This run uses the ASAP7 PDK with modified .lib files. The gates' delay, capacitance and power values were changed, so the results differ from those of the original ASAP7. The other PDK files (.lef, .gds, wire RC) are unchanged.

## src/rtl/req_arbiter_4.sv

```systemverilog
// Four-requester arbiter: registered one-hot grant, owner release/abort/hold timeout, one dead cycle.
// Define ROUND_ROBIN_EN for rotating priority; otherwise fixed priority 3 > 2 > 1 > 0.
module req_arbiter_4 #(
   parameter int unsigned MAX_HOLD = 16,
   parameter int unsigned CNT_W    = 8
) (
   input  logic       clk,
   input  logic       reset_n,
   input  logic [3:0] req,
   input  logic       done,
   output logic [3:0] gnt,
   output logic [1:0] gnt_id,
   output logic       gnt_valid,
   output logic       timeout
);

   typedef enum logic [1:0] {StIdle, StBusy, StGap} state_e;

   localparam bit HoldEn = (MAX_HOLD != 0);
   // With the timeout disabled the counter simply parks at all-ones.
   localparam logic [CNT_W-1:0] HoldLast = HoldEn ? CNT_W'(MAX_HOLD - 1) : {CNT_W{1'b1}};

   state_e           state_q, state_d;
   logic [3:0]       gnt_q, gnt_d;
   logic [1:0]       gnt_id_q, gnt_id_d;
   logic [CNT_W-1:0] hold_q, hold_d;
   logic             timeout_q, timeout_d;
   logic [1:0]       win_id;

`ifdef ROUND_ROBIN_EN
   logic [1:0] last_id_q, last_id_d;
   logic [1:0] scan_id;

   // Scan lowest priority first so the highest-priority hit is written last.
   always_comb begin
      win_id  = 2'd0;
      scan_id = 2'd0;
      for (int k = 4; k >= 1; k--) begin
         scan_id = last_id_q - 2'(k);
         if (req[scan_id]) begin
            win_id = scan_id;
         end
      end
   end
`else
   always_comb begin
      win_id = 2'd0;
      for (int i = 0; i < 4; i++) begin
         if (req[i]) begin
            win_id = 2'(i);
         end
      end
   end
`endif

   always_comb begin
      state_d   = state_q;
      gnt_d     = gnt_q;
      gnt_id_d  = gnt_id_q;
      hold_d    = hold_q;
      timeout_d = 1'b0;
`ifdef ROUND_ROBIN_EN
      last_id_d = last_id_q;
`endif
      unique case (state_q)
         StIdle, StGap: begin
            if (req != 4'b0000) begin
               state_d  = StBusy;
               gnt_d    = 4'b0001 << win_id;
               gnt_id_d = win_id;
               hold_d   = '0;
`ifdef ROUND_ROBIN_EN
               last_id_d = win_id;
`endif
            end else begin
               state_d  = StIdle;
               gnt_d    = 4'b0000;
               gnt_id_d = 2'b00;
               hold_d   = '0;
            end
         end
         StBusy: begin
            if (!req[gnt_id_q] || done || (HoldEn && (hold_q == HoldLast))) begin
               state_d   = StGap;
               gnt_d     = 4'b0000;
               gnt_id_d  = 2'b00;
               hold_d    = '0;
               // Abort and release take precedence over the hold limit.
               timeout_d = req[gnt_id_q] && !done;
            end else if (hold_q != HoldLast) begin
               hold_d = hold_q + CNT_W'(1);
            end
         end
         default: begin
            state_d  = StIdle;
            gnt_d    = 4'b0000;
            gnt_id_d = 2'b00;
            hold_d   = '0;
         end
      endcase
   end

   always_ff @(posedge clk or negedge reset_n) begin
      if (!reset_n) begin
         state_q   <= StIdle;
         gnt_q     <= 4'b0000;
         gnt_id_q  <= 2'b00;
         hold_q    <= '0;
         timeout_q <= 1'b0;
`ifdef ROUND_ROBIN_EN
         last_id_q <= 2'b00;
`endif
      end else begin
         state_q   <= state_d;
         gnt_q     <= gnt_d;
         gnt_id_q  <= gnt_id_d;
         hold_q    <= hold_d;
         timeout_q <= timeout_d;
`ifdef ROUND_ROBIN_EN
         last_id_q <= last_id_d;
`endif
      end
   end

   assign gnt       = gnt_q;
   assign gnt_id    = gnt_id_q;
   assign gnt_valid = |gnt_q;
   assign timeout   = timeout_q;

   gnt_onehot_a: assert property (@(posedge clk) disable iff (!reset_n) $onehot0(gnt_q));
   gnt_state_a: assert property (@(posedge clk) disable iff (!reset_n)
      (gnt_q != 4'b0000) == (state_q == StBusy));
   timeout_gap_a: assert property (@(posedge clk) disable iff (!reset_n)
      timeout_q |-> (state_q == StGap));

endmodule

```

## config.mk

```make
export PLATFORM = asap7
export DESIGN_NAME = req_arbiter_4
export DESIGN_NICKNAME = d
export VERILOG_FILES = /design/src/rtl/req_arbiter_4.sv
export SDC_FILE = /design/constraint.sdc
export NUM_CORES = 1
export LEC_CHECK = 0
export BUFFER_PORTS_ARGS = -buffer_cell BUFx2_ASAP7_75t_R
export CORE_ASPECT_RATIO = 1.75
export CORE_MARGIN = 0.5
export CORE_UTILIZATION = 40
export CORNER = TC
export CTS_BUF_LIST = BUFx8_ASAP7_75t_R
export CTS_CLUSTER_SIZE = 40
export DETAILED_ROUTE_END_ITERATION = 12
export GPL_TIMING_DRIVEN = 0
export HOLD_SLACK_MARGIN = 2.0
export PLACE_DENSITY = 0.74
export SLEW_MARGIN = 20
export SYNTH_ARGS = -nofsm -noshare
export SYNTH_HDL_FRONTEND = slang
export SYNTH_SLANG_ARGS = --single-unit
export TC_NLDM_LIB_FILES = /design/modified/asap7sc7p5t_AO_RVT_TT_nldm_211120.lib /design/modified/asap7sc7p5t_INVBUF_RVT_TT_nldm_220122.lib /design/modified/asap7sc7p5t_OA_RVT_TT_nldm_211120.lib /design/modified/asap7sc7p5t_SIMPLE_RVT_TT_nldm_211120.lib /design/modified/asap7sc7p5t_SEQ_RVT_TT_nldm_220123.lib
export TNS_END_PERCENT = 100
```

## constraint.sdc

```tcl
# times in ps, capacitances in fF
create_clock -name clk -period 263 [get_ports clk]
set_input_delay 0 -clock clk [delete_from_list [all_inputs] [get_ports clk]]
set_output_delay 0 -clock clk [all_outputs]
set_load 2 [all_outputs]
```

## asap7_excerpts/config.mk

```make
# Excerpt of asap7/config.mk
# The design's config.mk overrides what is set with ?=.
export DONT_USE_CELLS          = *x1p*_ASAP7* *xp*_ASAP7*
export DONT_USE_CELLS          += SDF* ICG*
export MIN_ROUTING_LAYER       ?= M2
export MIN_CLK_ROUTING_LAYER   ?= M4
export MAX_ROUTING_LAYER       ?= M7
```

## asap7_excerpts/tech.lef

```lef
# Excerpt of asap7/lef/asap7_tech_1x_201209.lef
LAYER M2
  TYPE ROUTING ;
  DIRECTION HORIZONTAL ;
  WIDTH 0.018 ;
  PITCH 0.045 0.036 ;
END M2
LAYER M3
  TYPE ROUTING ;
  DIRECTION VERTICAL ;
  PITCH 0.036 ;
  WIDTH 0.018 ;
END M3
LAYER M4
  TYPE ROUTING ;
  DIRECTION HORIZONTAL ;
  PITCH 0.048 ;
  WIDTH 0.024 ;
END M4
LAYER M5
  TYPE ROUTING ;
  DIRECTION VERTICAL ;
  PITCH 0.048 ;
  WIDTH 0.024 ;
END M5
LAYER M6
  TYPE ROUTING ;
  DIRECTION HORIZONTAL ;
  PITCH 0.064 ;
  WIDTH 0.032 ;
END M6
LAYER M7
  TYPE ROUTING ;
  DIRECTION VERTICAL ;
  PITCH 0.064 ;
  WIDTH 0.032 ;
  TYPE ROUTING ;
  DIRECTION VERTICAL ;
END M7
# Excerpt of asap7/lef/asap7sc7p5t_28_R_1x_220121a.lef
SITE asap7sc7p5t
  CLASS CORE ;
  SIZE 0.054 BY 0.270 ;
END asap7sc7p5t
```

## asap7_excerpts/setRC.tcl

```tcl
# Excerpt of asap7/setRC.tcl
# Resistance in kohm and capacitance in fF, per um of wire. Final timing uses extracted values instead.
set_layer_rc -layer M2 -resistance 4.62311E-02 -capacitance 1.84542E-01
set_layer_rc -layer M3 -resistance 3.63251E-02 -capacitance 1.53955E-01
set_layer_rc -layer M4 -resistance 2.03083E-02 -capacitance 1.89434E-01
set_layer_rc -layer M5 -resistance 1.93005E-02 -capacitance 1.71593E-01
set_layer_rc -layer M6 -resistance 1.18619E-02 -capacitance 1.76146E-01
set_layer_rc -layer M7 -resistance 1.25311E-02 -capacitance 1.47030E-01
set_wire_rc -signal -resistance 3.23151E-02 -capacitance 1.73323E-01
set_wire_rc -clock -resistance 5.13971E-02 -capacitance 1.44549E-01
```

## asap7_excerpts/modified/cells.lib

```liberty
/* Modified .lib (not the original ASAP7 values) */
/* An excerpt, not the whole library; the values are the modified ones that the flow read. Cells:
   for some kinds of gate, the type with the most instances after synthesis of run 1. Some cells of
   the worst setup path after layout of run 1 are included. Some of that path's arcs have their
   delay table, with only the index points near the path's slews and loads. The other tables are
   samples, cut to their first index points. Units and nominal conditions, the same in each file,
   are given once. Everything else is left out. */
/* /design/modified/asap7sc7p5t_AO_RVT_TT_nldm_211120.lib (modified) */
library (asap7sc7p5t_AO_RVT_TT_nldm_211120) {
  delay_model : table_lookup;
  capacitive_load_unit (1,ff);
  leakage_power_unit : "1pW";
  time_unit : "1ps";
  voltage_unit : "1V";
  input_threshold_pct_fall : 50;
  input_threshold_pct_rise : 50;
  nom_voltage : 0.7;
  output_threshold_pct_fall : 50;
  output_threshold_pct_rise : 50;
  slew_lower_threshold_pct_fall : 10;
  slew_lower_threshold_pct_rise : 10;
  slew_upper_threshold_pct_fall : 90;
  slew_upper_threshold_pct_rise : 90;
  lu_table_template (delay_template_7x7_x1) {
    variable_1 : input_net_transition;
    variable_2 : total_output_net_capacitance;
  }
  cell (AO32x1_ASAP7_75t_R) {
    area : 0.11664;
    leakage_power () {
      value : 143.927;
    }
    pin (Y) {
      direction : output;
      function : "(A1 * A2 * A3) + (B1 * B2)";
      timing () {
        related_pin : "A1";
        timing_sense : positive_unate;
        timing_type : combinational;
        cell_rise (delay_template_7x7_x1) {
          index_1 ("5, 10, 20");
          index_2 ("0.72, 1.44, 2.88");
          values ( \
            "18.7728, 21.8864, 27.3415", \
            "19.8699, 23.029, 28.4821", \
            "22.4728, 25.6234, 31.0762" \
          );
        }
      }
    }
    pin (A1) {
      direction : input;
      capacitance : 0.607903;
    }
    pin (A2) {
      direction : input;
      capacitance : 0.504415;
    }
    pin (A3) {
      direction : input;
      capacitance : 0.563046;
    }
    pin (B1) {
      direction : input;
      capacitance : 0.536092;
    }
    pin (B2) {
      direction : input;
      capacitance : 0.485371;
    }
  }
}
/* /design/modified/asap7sc7p5t_INVBUF_RVT_TT_nldm_220122.lib (modified) */
library (asap7sc7p5t_INVBUF_RVT_TT_nldm_211120) {
  lu_table_template (delay_template_7x7_x1) {
    variable_1 : input_net_transition;
    variable_2 : total_output_net_capacitance;
  }
  power_lut_template (power_template_7x7_x1) {
    variable_1 : input_transition_time;
    variable_2 : total_output_net_capacitance;
  }
  cell (BUFx2_ASAP7_75t_R) {
    area : 0.0729;
    leakage_power () {
      value : 182.811;
    }
    pin (Y) {
      direction : output;
      function : "A";
      timing () {
        related_pin : "A";
        timing_sense : positive_unate;
        timing_type : combinational;
        cell_rise (delay_template_7x7_x1) {
          index_1 ("5, 10");
          index_2 ("1.44, 2.88, 5.76");
          values ( \
            "24.3375, 29.1025, 37.6889", \
            "26.8922, 31.5571, 40.3009" \
          );
        }
      }
    }
    pin (A) {
      direction : input;
      capacitance : 0.464823;
    }
  }
  cell (INVx1_ASAP7_75t_R) {
    area : 0.04374;
    leakage_power () {
      value : 56.7863;
    }
    pin (Y) {
      direction : output;
      function : "!A";
      timing () {
        related_pin : "A";
        timing_sense : negative_unate;
        timing_type : combinational;
        cell_rise (delay_template_7x7_x1) {
          index_1 ("5, 10");
          index_2 ("0.72, 1.44, 2.88");
          values ( \
            "10.4989, 14.9587, 23.6748", \
            "13.223, 17.6562, 26.3156" \
          );
        }
      }
      internal_power () {
        related_pin : "A";
        rise_power (power_template_7x7_x1) {
          index_1 ("5, 10");
          index_2 ("0.72, 1.44");
          values ( \
            "0.127655, 0.130995", \
            "0.122049, 0.1252" \
          );
        }
      }
    }
    pin (A) {
      direction : input;
      capacitance : 0.595131;
    }
  }
}
/* /design/modified/asap7sc7p5t_OA_RVT_TT_nldm_211120.lib (modified) */
library (asap7sc7p5t_OA_RVT_TT_nldm_211120) {
  lu_table_template (delay_template_7x7_x1) {
    variable_1 : input_net_transition;
    variable_2 : total_output_net_capacitance;
  }
  cell (OAI21x1_ASAP7_75t_R) {
    area : 0.11664;
    leakage_power () {
      value : 147.089;
    }
    pin (Y) {
      direction : output;
      function : "(!A1 * !A2) + (!B)";
      timing () {
        related_pin : "A1";
        timing_sense : negative_unate;
        timing_type : combinational;
        cell_rise (delay_template_7x7_x1) {
          index_1 ("5, 10, 20");
          index_2 ("0.72, 1.44");
          values ( \
            "9.50507, 12.1269", \
            "10.9007, 13.5488", \
            "13.7956, 16.5812" \
          );
        }
      }
    }
    pin (A1) {
      direction : input;
      capacitance : 1.29038;
    }
    pin (A2) {
      direction : input;
      capacitance : 1.1049;
    }
    pin (B) {
      direction : input;
      capacitance : 1.4508;
    }
  }
}
/* /design/modified/asap7sc7p5t_SIMPLE_RVT_TT_nldm_211120.lib (modified) */
library (asap7sc7p5t_SIMPLE_RVT_TT_nldm_211120) {
  lu_table_template (delay_template_7x7_x1) {
    variable_1 : input_net_transition;
    variable_2 : total_output_net_capacitance;
  }
  power_lut_template (power_template_7x7_x1) {
    variable_1 : input_transition_time;
    variable_2 : total_output_net_capacitance;
  }
  cell (AND2x2_ASAP7_75t_R) {
    area : 0.08748;
    leakage_power () {
      value : 115.335;
    }
    pin (Y) {
      direction : output;
      function : "(A * B)";
      internal_power () {
        related_pin : "B";
        rise_power (power_template_7x7_x1) {
          index_1 ("5, 10");
          index_2 ("1.44, 2.88, 5.76");
          values ( \
            "0.266147, 0.278196, 0.290534", \
            "0.261007, 0.272924, 0.285544" \
          );
        }
      }
    }
    pin (A) {
      direction : input;
      capacitance : 0.43016;
    }
    pin (B) {
      direction : input;
      capacitance : 0.468427;
    }
  }
  cell (AND4x2_ASAP7_75t_R) {
    area : 0.11664;
    pin (Y) {
      direction : output;
      function : "(A * B * C * D)";
      timing () {
        related_pin : "B";
        timing_sense : positive_unate;
        timing_type : combinational;
        cell_fall (delay_template_7x7_x1) {
          index_1 ("20, 40, 80");
          index_2 ("5.76, 11.52");
          values ( \
            "26.7062, 35.0574", \
            "32.2249, 40.5858", \
            "39.8216, 48.2545" \
          );
        }
      }
    }
    pin (A) {
      direction : input;
      capacitance : 0.528751;
    }
    pin (B) {
      direction : input;
      capacitance : 0.490528;
    }
    pin (C) {
      direction : input;
      capacitance : 0.488328;
    }
    pin (D) {
      direction : input;
      capacitance : 0.503576;
    }
  }
  cell (NAND2x1_ASAP7_75t_R) {
    area : 0.08748;
    leakage_power () {
      value : 87.5861;
    }
    pin (Y) {
      direction : output;
      function : "(!A) + (!B)";
      timing () {
        related_pin : "A";
        timing_sense : negative_unate;
        timing_type : combinational;
        cell_rise (delay_template_7x7_x1) {
          index_1 ("5, 10, 20");
          index_2 ("0.72, 1.44, 2.88");
          values ( \
            "11.8299, 15.2091, 21.8", \
            "13.7854, 17.2756, 23.8445", \
            "17.9558, 21.3801, 28.0304" \
          );
        }
      }
    }
    pin (A) {
      direction : input;
      capacitance : 0.92087;
    }
    pin (B) {
      direction : input;
      capacitance : 0.921008;
    }
  }
  cell (NOR3x1_ASAP7_75t_R) {
    area : 0.16038;
    leakage_power () {
      value : 103.991;
    }
    pin (Y) {
      direction : output;
      function : "(!A * !B * !C)";
      timing () {
        related_pin : "C";
        timing_sense : negative_unate;
        timing_type : combinational;
        cell_rise (delay_template_7x7_x1) {
          index_1 ("20, 40");
          index_2 ("0.72, 1.44");
          values ( \
            "20.8514, 24.8268", \
            "24.8728, 29.3696" \
          );
        }
      }
    }
    pin (A) {
      direction : input;
      capacitance : 1.28952;
    }
    pin (B) {
      direction : input;
      capacitance : 1.25265;
    }
    pin (C) {
      direction : input;
      capacitance : 1.2105;
    }
  }
  cell (OR3x1_ASAP7_75t_R) {
    area : 0.08748;
    leakage_power () {
      value : 81.0049;
    }
    pin (Y) {
      direction : output;
      function : "(A) + (B) + (C)";
      timing () {
        related_pin : "A";
        timing_sense : positive_unate;
        timing_type : combinational;
        cell_fall (delay_template_7x7_x1) {
          index_1 ("20, 40");
          index_2 ("0.72, 1.44, 2.88");
          values ( \
            "34.4008, 38.5618, 45.4218", \
            "40.7486, 45.0036, 51.9377" \
          );
        }
      }
    }
    pin (A) {
      direction : input;
      capacitance : 0.66249;
    }
    pin (B) {
      direction : input;
      capacitance : 0.619429;
    }
    pin (C) {
      direction : input;
      capacitance : 0.61975;
    }
  }
  cell (OR4x2_ASAP7_75t_R) {
    area : 0.11664;
    pin (Y) {
      direction : output;
      function : "(A) + (B) + (C) + (D)";
      timing () {
        related_pin : "B";
        timing_sense : positive_unate;
        timing_type : combinational;
        cell_fall (delay_template_7x7_x1) {
          index_1 ("20, 40");
          index_2 ("2.88, 5.76");
          values ( \
            "59.1964, 67.7897", \
            "64.6552, 73.284" \
          );
        }
      }
    }
    pin (A) {
      direction : input;
      capacitance : 0.665562;
    }
    pin (B) {
      direction : input;
      capacitance : 0.617766;
    }
    pin (C) {
      direction : input;
      capacitance : 0.614123;
    }
    pin (D) {
      direction : input;
      capacitance : 0.633627;
    }
  }
  cell (TIEHIx1_ASAP7_75t_R) {
    area : 0.04374;
    leakage_power () {
      value : 1.0522;
    }
    pin (H) {
      direction : output;
      function : "1";
    }
  }
  cell (XOR2x2_ASAP7_75t_R) {
    area : 0.16038;
    leakage_power () {
      value : 313.476;
    }
    pin (Y) {
      direction : output;
      function : "(A * !B) + (!A * B)";
      timing () {
        related_pin : "A";
        timing_sense : positive_unate;
        timing_type : combinational;
        when : "!B";
        cell_rise (delay_template_7x7_x1) {
          index_1 ("5, 10");
          index_2 ("1.44, 2.88");
          values ( \
            "18.8138, 22.0046", \
            "19.7991, 22.9876" \
          );
        }
      }
    }
    pin (A) {
      direction : input;
      capacitance : 0.865587;
    }
    pin (B) {
      direction : input;
      capacitance : 0.913709;
    }
  }
}
/* /design/modified/asap7sc7p5t_SEQ_RVT_TT_nldm_220123.lib (modified) */
library (asap7sc7p5t_SEQ_RVT_TT_nldm_220123) {
  lu_table_template (delay_template_7x7) {
    variable_1 : input_net_transition;
    variable_2 : total_output_net_capacitance;
  }
  power_lut_template (passive_power_template_7x1) {
    variable_1 : input_transition_time;
  }
  cell (DFFASRHQNx1_ASAP7_75t_R) {
    area : 0.37908;
    leakage_power () {
      value : 305.868;
    }
    pin (QN) {
      direction : output;
      function : "IQN";
      timing () {
        related_pin : "CLK";
        timing_sense : non_unate;
        timing_type : rising_edge;
        cell_fall (delay_template_7x7) {
          index_1 ("10, 20, 40");
          index_2 ("1.44, 2.88, 5.76");
          values ( \
            "64.048, 73.7716, 88.1407", \
            "67.6421, 77.3676, 91.7393", \
            "73.7036, 83.4321, 97.8081" \
          );
        }
      }
    }
    pin (CLK) {
      direction : input;
      capacitance : 0.564737;
      internal_power () {
        when : "(!D * !RESETN * !SETN * !QN)";
        rise_power (passive_power_template_7x1) {
          index_1 ("5, 10, 20");
          values ( \
            "0.38984, 0.385598, 0.378473" \
          );
        }
      }
    }
    pin (D) {
      direction : input;
      capacitance : 0.685248;
    }
    pin (RESETN) {
      direction : input;
      capacitance : 0.902544;
    }
    pin (SETN) {
      direction : input;
      capacitance : 1.31693;
    }
    ff (IQN,IQNN) {
      clear : "!SETN";
      clocked_on : "CLK";
      next_state : "!D";
      preset : "!RESETN";
    }
  }
}
```

# results with the modified .lib
**Cells and area after synthesis of run 1, for the excerpt's cell types**

Instances and area:

| cell type | count | area of all instances (um^2) |
|---|---|---|
| DFFASRHQNx1 | 17 | 6.444 |
| INVx1 | 12 | 0.525 |
| AND2x2 | 6 | 0.525 |
| NAND2x1 | 4 | 0.350 |
| OR3x1 | 4 | 0.350 |
| XOR2x2 | 3 | 0.481 |
| AO32x1 | 3 | 0.350 |
| NOR3x1 | 2 | 0.321 |
| OAI21x1 | 2 | 0.233 |
| BUFx2 | 2 | 0.146 |
| AND4x2 | 1 | 0.117 |
| OR4x2 | 1 | 0.117 |
| TIEHIx1 | 1 | 0.044 |
| other types (13) | 19 | 2.274 |
| total | 77 | 12.276 |

**Slew, load and delay along the final worst setup path of run 1**

Loads are pin plus wire capacitance. Wire resistance can move a delay away from a plain table lookup.

- Kind: register to register
- Launch clock arrival: 63.6 ps

Arc by arc:

| cell type | arc | edge in and out | input wire delay (ps) | slew at the input (ps) | load capacitance (fF) | cell delay (ps) | arrival at the output (ps) |
|---|---|---|---|---|---|---|---|
| DFFASRHQNx1 | CLK->QN | rise->fall | 0.0 | 20.2 | 1.75 | 69.8 | 133.3 |
| OR4x2 | B->Y | fall->fall | 0.1 | 32.5 | 4.31 | 66.6 | 200.0 |
| OR3x1 | A->Y | fall->fall | 0.6 | 33.5 | 2.48 | 47.7 | 248.3 |
| AND4x2 | B->Y | fall->fall | 0.4 | 28.7 | 6.59 | 29.9 | 278.6 |
| NOR3x1 | C->Y | fall->rise | 0.7 | 24.3 | 0.80 | 22.1 | 301.5 |

- Arrival time: 301.5 ps
- Required time: 308.2 ps
- Slack: 6.7 ps

# results with the modified .lib
==> summary.md, run 1 <==
| Metric | Value |
|---|---|
| Library cells used by synthesis | `26` |
| Area grow syn2layout | `40.3%` |
| Clk slew on worst S/H paths | `between 20 and 25 ps` |
| Crit path cell chain | `OR4x2 > OR3x1 > AND4x2 > NOR3x1` |
| Outcome | `completed` |
| Port Buffers | `14` |
| Core area | `~29 um2` |
| Post-synthesis cell area | `approximately 12 um2` |
| Final WS setup | `6.71 ps` |
| MaxCap Viol Count | `0` |
| Fraction of layout instances using a drive strength above 1 | `0.413` |
| DRT iter0 DRCs | `5` |
| M4 Track Usage GR | `0.0177` |
| PwrDens | `around 16000 nW/um2` |
| Num CTS Buffers | `3` |
| Worst Path Max Fanout | `8` |
| Die Wd | `a little over 5 um` |
| Hold Worst Slack | `~3.3 ps` |
| Synth area leaders | `DFFASRHQNx1, AND2x2, INVx1, XOR2x2, AO211x2` |
| Sw Share | `0.320` |
| Final Slew Violations | `0` |
| Synth Instances | `77` |
| M2 Track Usage GR | `0.127` |
| Routed WL per cell | `roughly 1.2 um` |
| Path depth of the worst reg2reg path | `4` |
| Clock root buffer master | `BUFx8` |
| Final setup TNS | `0 ps` |
| Worst EP required | `308 ps` |
| Worst path max stage delay | `70 ps` |
| M3 Track Usage GR | `0.140` |
| # clock sinks | `17` |
| Psw | `slightly below 90 uW` |
| R2r setup slk | `~6.7 ps` |
| Synth Register Bits | `17` |
| # fillers | `about 150` |
| Area share of the largest cell type after synthesis | `0.525` |
| Detailed Routing Iterations Pass 1 | `4` |
| Largest net degree at the start of global routing | `18` |
| Clock power frac | `0.227` |
| Max Buffers Root-to-Sink | `2` |
| Worst hold path class | `in -> async` |
| Gp weighted congestion | `approximately 0.54` |
| Number of global-route vias before repair | `~850` |
| I/O pin count | `15` |
| Busiest grt layer | `M3` |
| Combinational share of power | `0.361` |
| Nets | `~130` |
| R2R Path Start | `hold_q[3]` |
| RSZ-0062 raised after global routing | `false` |
| Final setup fails | `0` |
| Yosys Warn Count | `1` |
| Internal Power | `189 uW` |
| First-pass GRT wire length | `347 um` |
| Hold Vio Cnt, Final | `0` |
| Placement Setup Slack | `-30.1 ps` |
| Syn Area/Cell | `0.159 um2` |
| Routed WL | `approximately 220 um` |
| Routed vias/inst | `about 4.9` |
| Slowest stage cell, crit path | `DFFASRHQNx1` |
| H-tree depth | `1` |
| Power consumption | `around 280 uW` |
| Sequential area share after synthesis | `0.525` |
| LEAKAGE | `around 13 nW` |
| Routed vias | `just under 900` |
| Max transition margin | `0.605` |
| Starting Density | `0.426` |
| Peak VDD IR | `~4.2 mV` |
| Period utilization | `0.975` |
| Die height | `between 8 and 9 um` |
| Worst Clk Skew | `between 3 and 4 ps` |
| Post-cts resize count | `0` |
| DP Wirelength | `approximately 150 um` |
| Post-DRT Antenna Nets | `0` |
| # DRC | `0` |
| Synth area leader | `DFFASRHQNx1` |
| Arrival @ worst endpoint | `302 ps` |
| Actual slew at the worst max-slew pin | `between 100 and 150 ps` |
| Worst Setup Start Kind | `flop` |
| Row cnt | `26` |
| Clk Latency, worst-skew pair | `roughly 65 ps` |
| CTS tree | `done` |
| Worst R2R End | `state_q[1]` |
| Crit Path Class | `reg -> reg` |
| Final worst path period need | `between 200 and 300 ps` |
| Gr usage total | `0.0649` |
| DIE AREA | `about 43 um2` |
| Overflow left after global routing | `0` |
| Crit path capture type | `flop` |
| Diodes inserted | `0` |
| Fmax | `between 3 and 4 GHz` |
| Register share of total power | `0.412` |
[sequential cells by signal, indices dropped and copies added, names as in the netlist]
signal   flops
timeout      1
state_q      2
gnt_id       2
hold_q       8
gnt          4
[final cells by class]
cell class              instances  area [um2]  share of cell area
clock buffers                   3       0.525              0.0305
clock inverters                 1      0.0437             0.00254
inverters                      13       0.583              0.0339
multi-input cells              44        5.02               0.291
flip-flops and latches         17        6.44               0.374
well taps                      52        1.52              0.0881
tie cells                      17       0.744              0.0432
repair buffers                 31        2.35               0.136
[through the flow]
step,instance area (um2),utilization,std cells
after floorplan,13.0,-,93
after global placement,15.5,0.538,159
after detailed placement,15.5,0.538,159
after CTS,17.0,0.591,176
after global routing,17.2,0.598,178
final,17.2,0.598,178
[critical path, delay by kind of cell, from the launching register on]
| kind | cells | cell delay [ps] |
|---|---|---|
| flops | 1 | 70 |
| simple gates | 4 | 166 |
[worst max-delay path by stage]
stage / start / end / slack (ps) / cells past startpoint
2_1_floorplan: hold_q[0] / gnt[3] / -12 / 5
4_1_cts: hold_q[0] / state_q[1] / 2 / 4
3_5_place_dp: hold_q[0] / gnt[3] / -30 / 5
3_3_place_gp: hold_q[0] / gnt[3] / -30 / 5
5_1_grt: hold_q[3] / state_q[1] / 1 / 4
6_report: hold_q[3] / state_q[1] / 7 / 4
[power groups by stage]
| stage | clock network (mW) | registers [mW] | logic [mW] |
|---|---|---|---|
| finish | 0.0632 | 0.115 | 0.100 |
| global placement | 0 | 0.117 | 0.0941 |
| detailed placement | 0 | 0.117 | 0.0942 |
| CTS | 0.0639 | 0.115 | 0.0970 |
| floorplan | 0 | 0.115 | 0.0755 |
| global route | 0.0665 | 0.115 | 0.104 |
[placed cells by master, fill, tap and decap left out, types with 3 or more instances in the layout]
| cell | count |
|---|---|
| AND2x2 | 6 |
| AND3x1 | 3 |
| AO32x1 | 3 |
| BUFx2 | 25 |
| BUFx3 | 6 |
| BUFx8 | 3 |
| DFFASRHQNx1 | 17 |
| INVx1 | 13 |
| NAND2x1 | 4 |
| OR3x1 | 4 |
| TIEHIx1 | 17 |
| XOR2x2 | 3 |
[per-layer routing]
metal  vias to the layer above  wire length, um
M7                           -                0
M4                           6               16
M1                         341                -
M3                          49              127
M6                           0                0
M2                         485               69
M5                           0                4
[logic make-up (layout without fill, tap and decap cells)]
logic type	Yosys count	after routing	share of synthesized area
simple gates	28	29	0.227
flops	17	17	0.525
buf+inv	16	48	0.0713
compound gates	12	12	0.134
xor+xnor	3	3	0.0392
other cells	1	17	0.00356
[synthesized netlist by cell type]
cell / count
OR4x1: 1
NOR2x1: 1
TIEHIx1: 1
OR2x2: 2
DFFASRHQNx1: 17
AND3x1: 3
NOR3x1: 2
AO22x1: 1
XOR2x2: 3
OR4x2: 1
OR3x1: 4
AO22x2: 2
AND4x1: 1
NAND2x1: 4
AO211x2: 2
AND2x2: 6
AND5x1: 1
AO32x1: 3
BUFx2: 2
INVx2: 1
OAI21x1: 2
AND4x2: 1
NAND3x1: 1
AO21x1: 2
BUFx6f: 1
INVx1: 12
[repair_timing]
item                                    CTS  global route
cloned                                    0             1
endpoints found under the setup margin   13             1
pin swaps                                 2             2
hold buffers                             11             0
setup buffers                             6             1
hold endpoints to repair                 26             0
No activity file was read; power rests on OpenSTA's default activity.
==> inputs of run 2 (changes only) <==
--- a/config.mk
+++ b/config.mk
@@ -6,14 +6,13 @@
 export NUM_CORES = 1
 export LEC_CHECK = 0
 export BUFFER_PORTS_ARGS = -buffer_cell BUFx2_ASAP7_75t_R
-export CORE_ASPECT_RATIO = 1.75
+export CORE_ASPECT_RATIO = 1.1
 export CORE_MARGIN = 0.5
 export CORE_UTILIZATION = 40
 export CORNER = TC
 export CTS_BUF_LIST = BUFx8_ASAP7_75t_R
 export CTS_CLUSTER_SIZE = 40
 export DETAILED_ROUTE_END_ITERATION = 12
-export GPL_TIMING_DRIVEN = 0
 export HOLD_SLACK_MARGIN = 2.0
 export PLACE_DENSITY = 0.74
 export SLEW_MARGIN = 20
# results with the modified .lib
==> run 2 against run 1 <==
Net effect:
- via count is 3.9% lower
- sequential power hardly changed
- wire length is 8.3% lower
- clock power hardly changed
- die area is 0.95% lower
- register-to-register slack better by 5 ps
- highest routed layer unchanged
- final area is 2.2% lower
- count of clock-buffer cells in the layout stayed put
- worst hold slack worse by 1.5 ps
- sequential share of layout area is 0.84 points higher
- worst setup slack better by 5.1 ps
- largest power group unchanged
- combinational power hardly changed
==> summary.md, run 2 (synthesis gave the netlist of run 1 again) <==
| Metric | Value |
|---|---|
| Internal Power | `189 uW (about the same)` |
| Port Buffers | `14 (unchanged)` |
| Length of routed M3 wiring | `107 um (-16%)` |
| Number of global-route vias before repair | `882 (+3.6%)` |
| Register share of total power | `0.410 (-0.002)` |
| Routed vias/inst | `5.07 (+2.5%)` |
| M2 WL | `74 um (+7.2%)` |
| Crit path capture type | `flop` |
| # clock sinks | `17 (unchanged)` |
| Period utilization | `0.955 (-0.0195)` |
| Psw | `88.2 uW (-0.89%)` |
| Diodes inserted | `0 (unchanged)` |
| Routed vias | `847 (-3.9%)` |
| Fraction of layout instances using a drive strength above 1 | `0.408 (-0.00470)` |
| Die Wd | `6.28 um (+21%)` |
| # DRC | `0 (unchanged)` |
| Clock root buffer master | `BUFx8` |
| Die height | `6.81 um (-18%)` |
| Max Buffers Root-to-Sink | `2 (unchanged)` |
| Area grow syn2layout | `37.2%` |
| Crit path cell chain | `OR4x2 > OR4x1 > XOR2x2 > AND2x2` |
| Starting Density | `0.413 (-0.0128)` |
| Combinational share of power | `0.362 (about the same)` |
| Post-cts resize count | `0 (unchanged)` |
| Max reg flops | `8 (unchanged)` |
| Row cnt | `21 (-19%)` |
| Most frequent cells in the layout | `BUFx2, DFFASRHQNx1, TIEHIx1` |
| H-tree depth | `1 (unchanged)` |
| Final worst path period need | `251 ps (-5.14 ps)` |
| Slowest stage cell, crit path | `DFFASRHQNx1` |
| Post-DRT Antenna Nets | `0 (unchanged)` |
| Clk Latency, worst-skew pair | `64 ps (about the same)` |
| Routed WL per cell | `1.19 um (-2.3%)` |
| Commonest non-fill, non-tap cell in the layout | `BUFx2` |
| Hold Vio Cnt, Final | `0 (unchanged)` |
| Overflow left after global routing | `0 (unchanged)` |
| Clock power frac | `0.228 (about the same)` |
| DP Wirelength | `139 um (-4.8%)` |
| Placement Setup Slack | `7.10 ps (+37.1 ps)` |
| Arrival @ worst endpoint | `299 ps (-3 ps)` |
| Post-CTS Setup Bufs | `0 (-6)` |
| Nets | `133 (-0.75%)` |
| Outcome | `completed` |
| Worst Setup Start Kind | `flop` |
| Max transition margin | `0.625 (+0.0203)` |
| MaxCap Viol Count | `0 (unchanged)` |
| Worst hold path class | `in -> async` |
| Final setup fails | `0 (unchanged)` |
| Design area | `16.8 um2 (-2.2%)` |
| Crit Path Class | `reg -> reg` |
| Detailed Routing Iterations Pass 1 | `2 (-2)` |
| Routed WL | `199 um (-8.3%)` |
| Core area | `29.7 um2 (+3.1%)` |
| LEAKAGE | `12.5 nW (-2.2%)` |
| Largest net degree at the start of global routing | `18 (unchanged)` |
| Gp weighted congestion | `0.517 (-5.2%)` |
| Final Slew Violations | `0 (unchanged)` |
| Worst Clk Skew | `1.96 ps (-1.15 ps)` |
| Clk slew on worst S/H paths | `21 ps (about the same)` |
| Sw Share | `0.318 (-0.00196)` |
| CTS tree | `done` |
| First-pass GRT wire length | `346 um (-0.29%)` |
| Fmax | `3.98 GHz (+2.0%)` |
| Num CTS Buffers | `3 (unchanged)` |
| Worst path max stage delay | `69 ps (about the same)` |
| Placement-stage cell area | `15.4 um2 (-0.94%)` |
| Gr usage total | `0.0646 (-0.000303)` |
| Hold Worst Slack | `1.83 ps (-1.48 ps)` |
| Final WS setup | `11.8 ps (+5.14 ps)` |
| Actual slew at the worst max-slew pin | `120 ps (-6.48 ps)` |
| RSZ-0062 raised after global routing | `false` |
| PwrDens | `16500 nW/um2 (+2.0%)` |
| DRT iter0 DRCs | `4 (-1)` |
| Biggest register | `hold_q` |
| Worst Path Max Fanout | `5 (-3)` |
| DIE AREA | `42.8 um2 (-0.95%)` |
| Final setup TNS | `0 ps (unchanged)` |
| I/O pin count | `15 (unchanged)` |
| Peak VDD IR | `9.43 mV (+120%)` |
| WL M4 | `12 um (-25%)` |
| Worst EP required | `311 ps (+3 ps)` |
## run 2: cell types whose count changed in the layout (fill, tap and decap cells not counted), sizes merged
cell  previous run  this run
BUF             34        33
## run 2: what timing repair did
action                                 CTS  global route
hold buffers                            11             0
endpoints found under the hold margin   26             0
setup endpoints to repair                0             1
## run 2: power by group through the flow
stage | clock network [mW] | logic, mW | registers [mW]
final | 0.0633 | 0.101 | 0.114
after global routing | 0.0669 | 0.104 | 0.115
after CTS | 0.0641 | 0.0971 | 0.114
after detailed placement | 0 | 0.0940 | 0.116
after global placement | 0 | 0.0938 | 0.116
after floorplan | 0 | 0.0755 | 0.115
## run 2: worst max-delay path, delay by kind of cell (launching register included)
kind                      cells  cell delay [ps]
and+or+nand+nor               3              134
xor gates and xnor gates      1               31
DFF                           1               69
## run 2: final timing paths
check	cells past startpoint	from	slack, ps	end
max	4	hold_q[3]	12	hold_q[7]
min	3	reset_n	2	hold_q[5]
max reg2reg	4	hold_q[3]	12	hold_q[7]
min reg2reg	2	hold_q[5]	78	hold_q[5]
max in group asynchronous	3	reset_n	234	state_q[0]
min in group clk	4	req[1]	7	gnt_id[0]
## run 2: layout make-up
type                    instances  area (um2)
tie cells                      17       0.744
fillers                       155        12.9
multi-input cells              44        5.02
inverters                      13       0.583
repair buffers                 30        2.26
well taps                      42        1.22
clock buffers                   3       0.525
flip-flops and latches         17        6.44
clock inverters                 1      0.0437
## run 2: through the flow
stage	power [mW]	utilization	instances
finish	0.278	0.567	167
detailed placement	0.210	0.517	151
global route	0.286	0.567	167
CTS	0.275	0.564	166
global placement	0.210	0.517	151
floorplan	0.191	-	93
## run 2: routing by layer
layer / global-route usage / part of all wire / vias up
M7: 0 / 0 / -
M6: 0 / 0 / 0
M5: 0.0319 / 0.020 / 0
M4: 0.0162 / 0.060 / 7
M3: 0.144 / 0.54 / 36
M2: 0.124 / 0.37 / 465
M1: - / - / 339
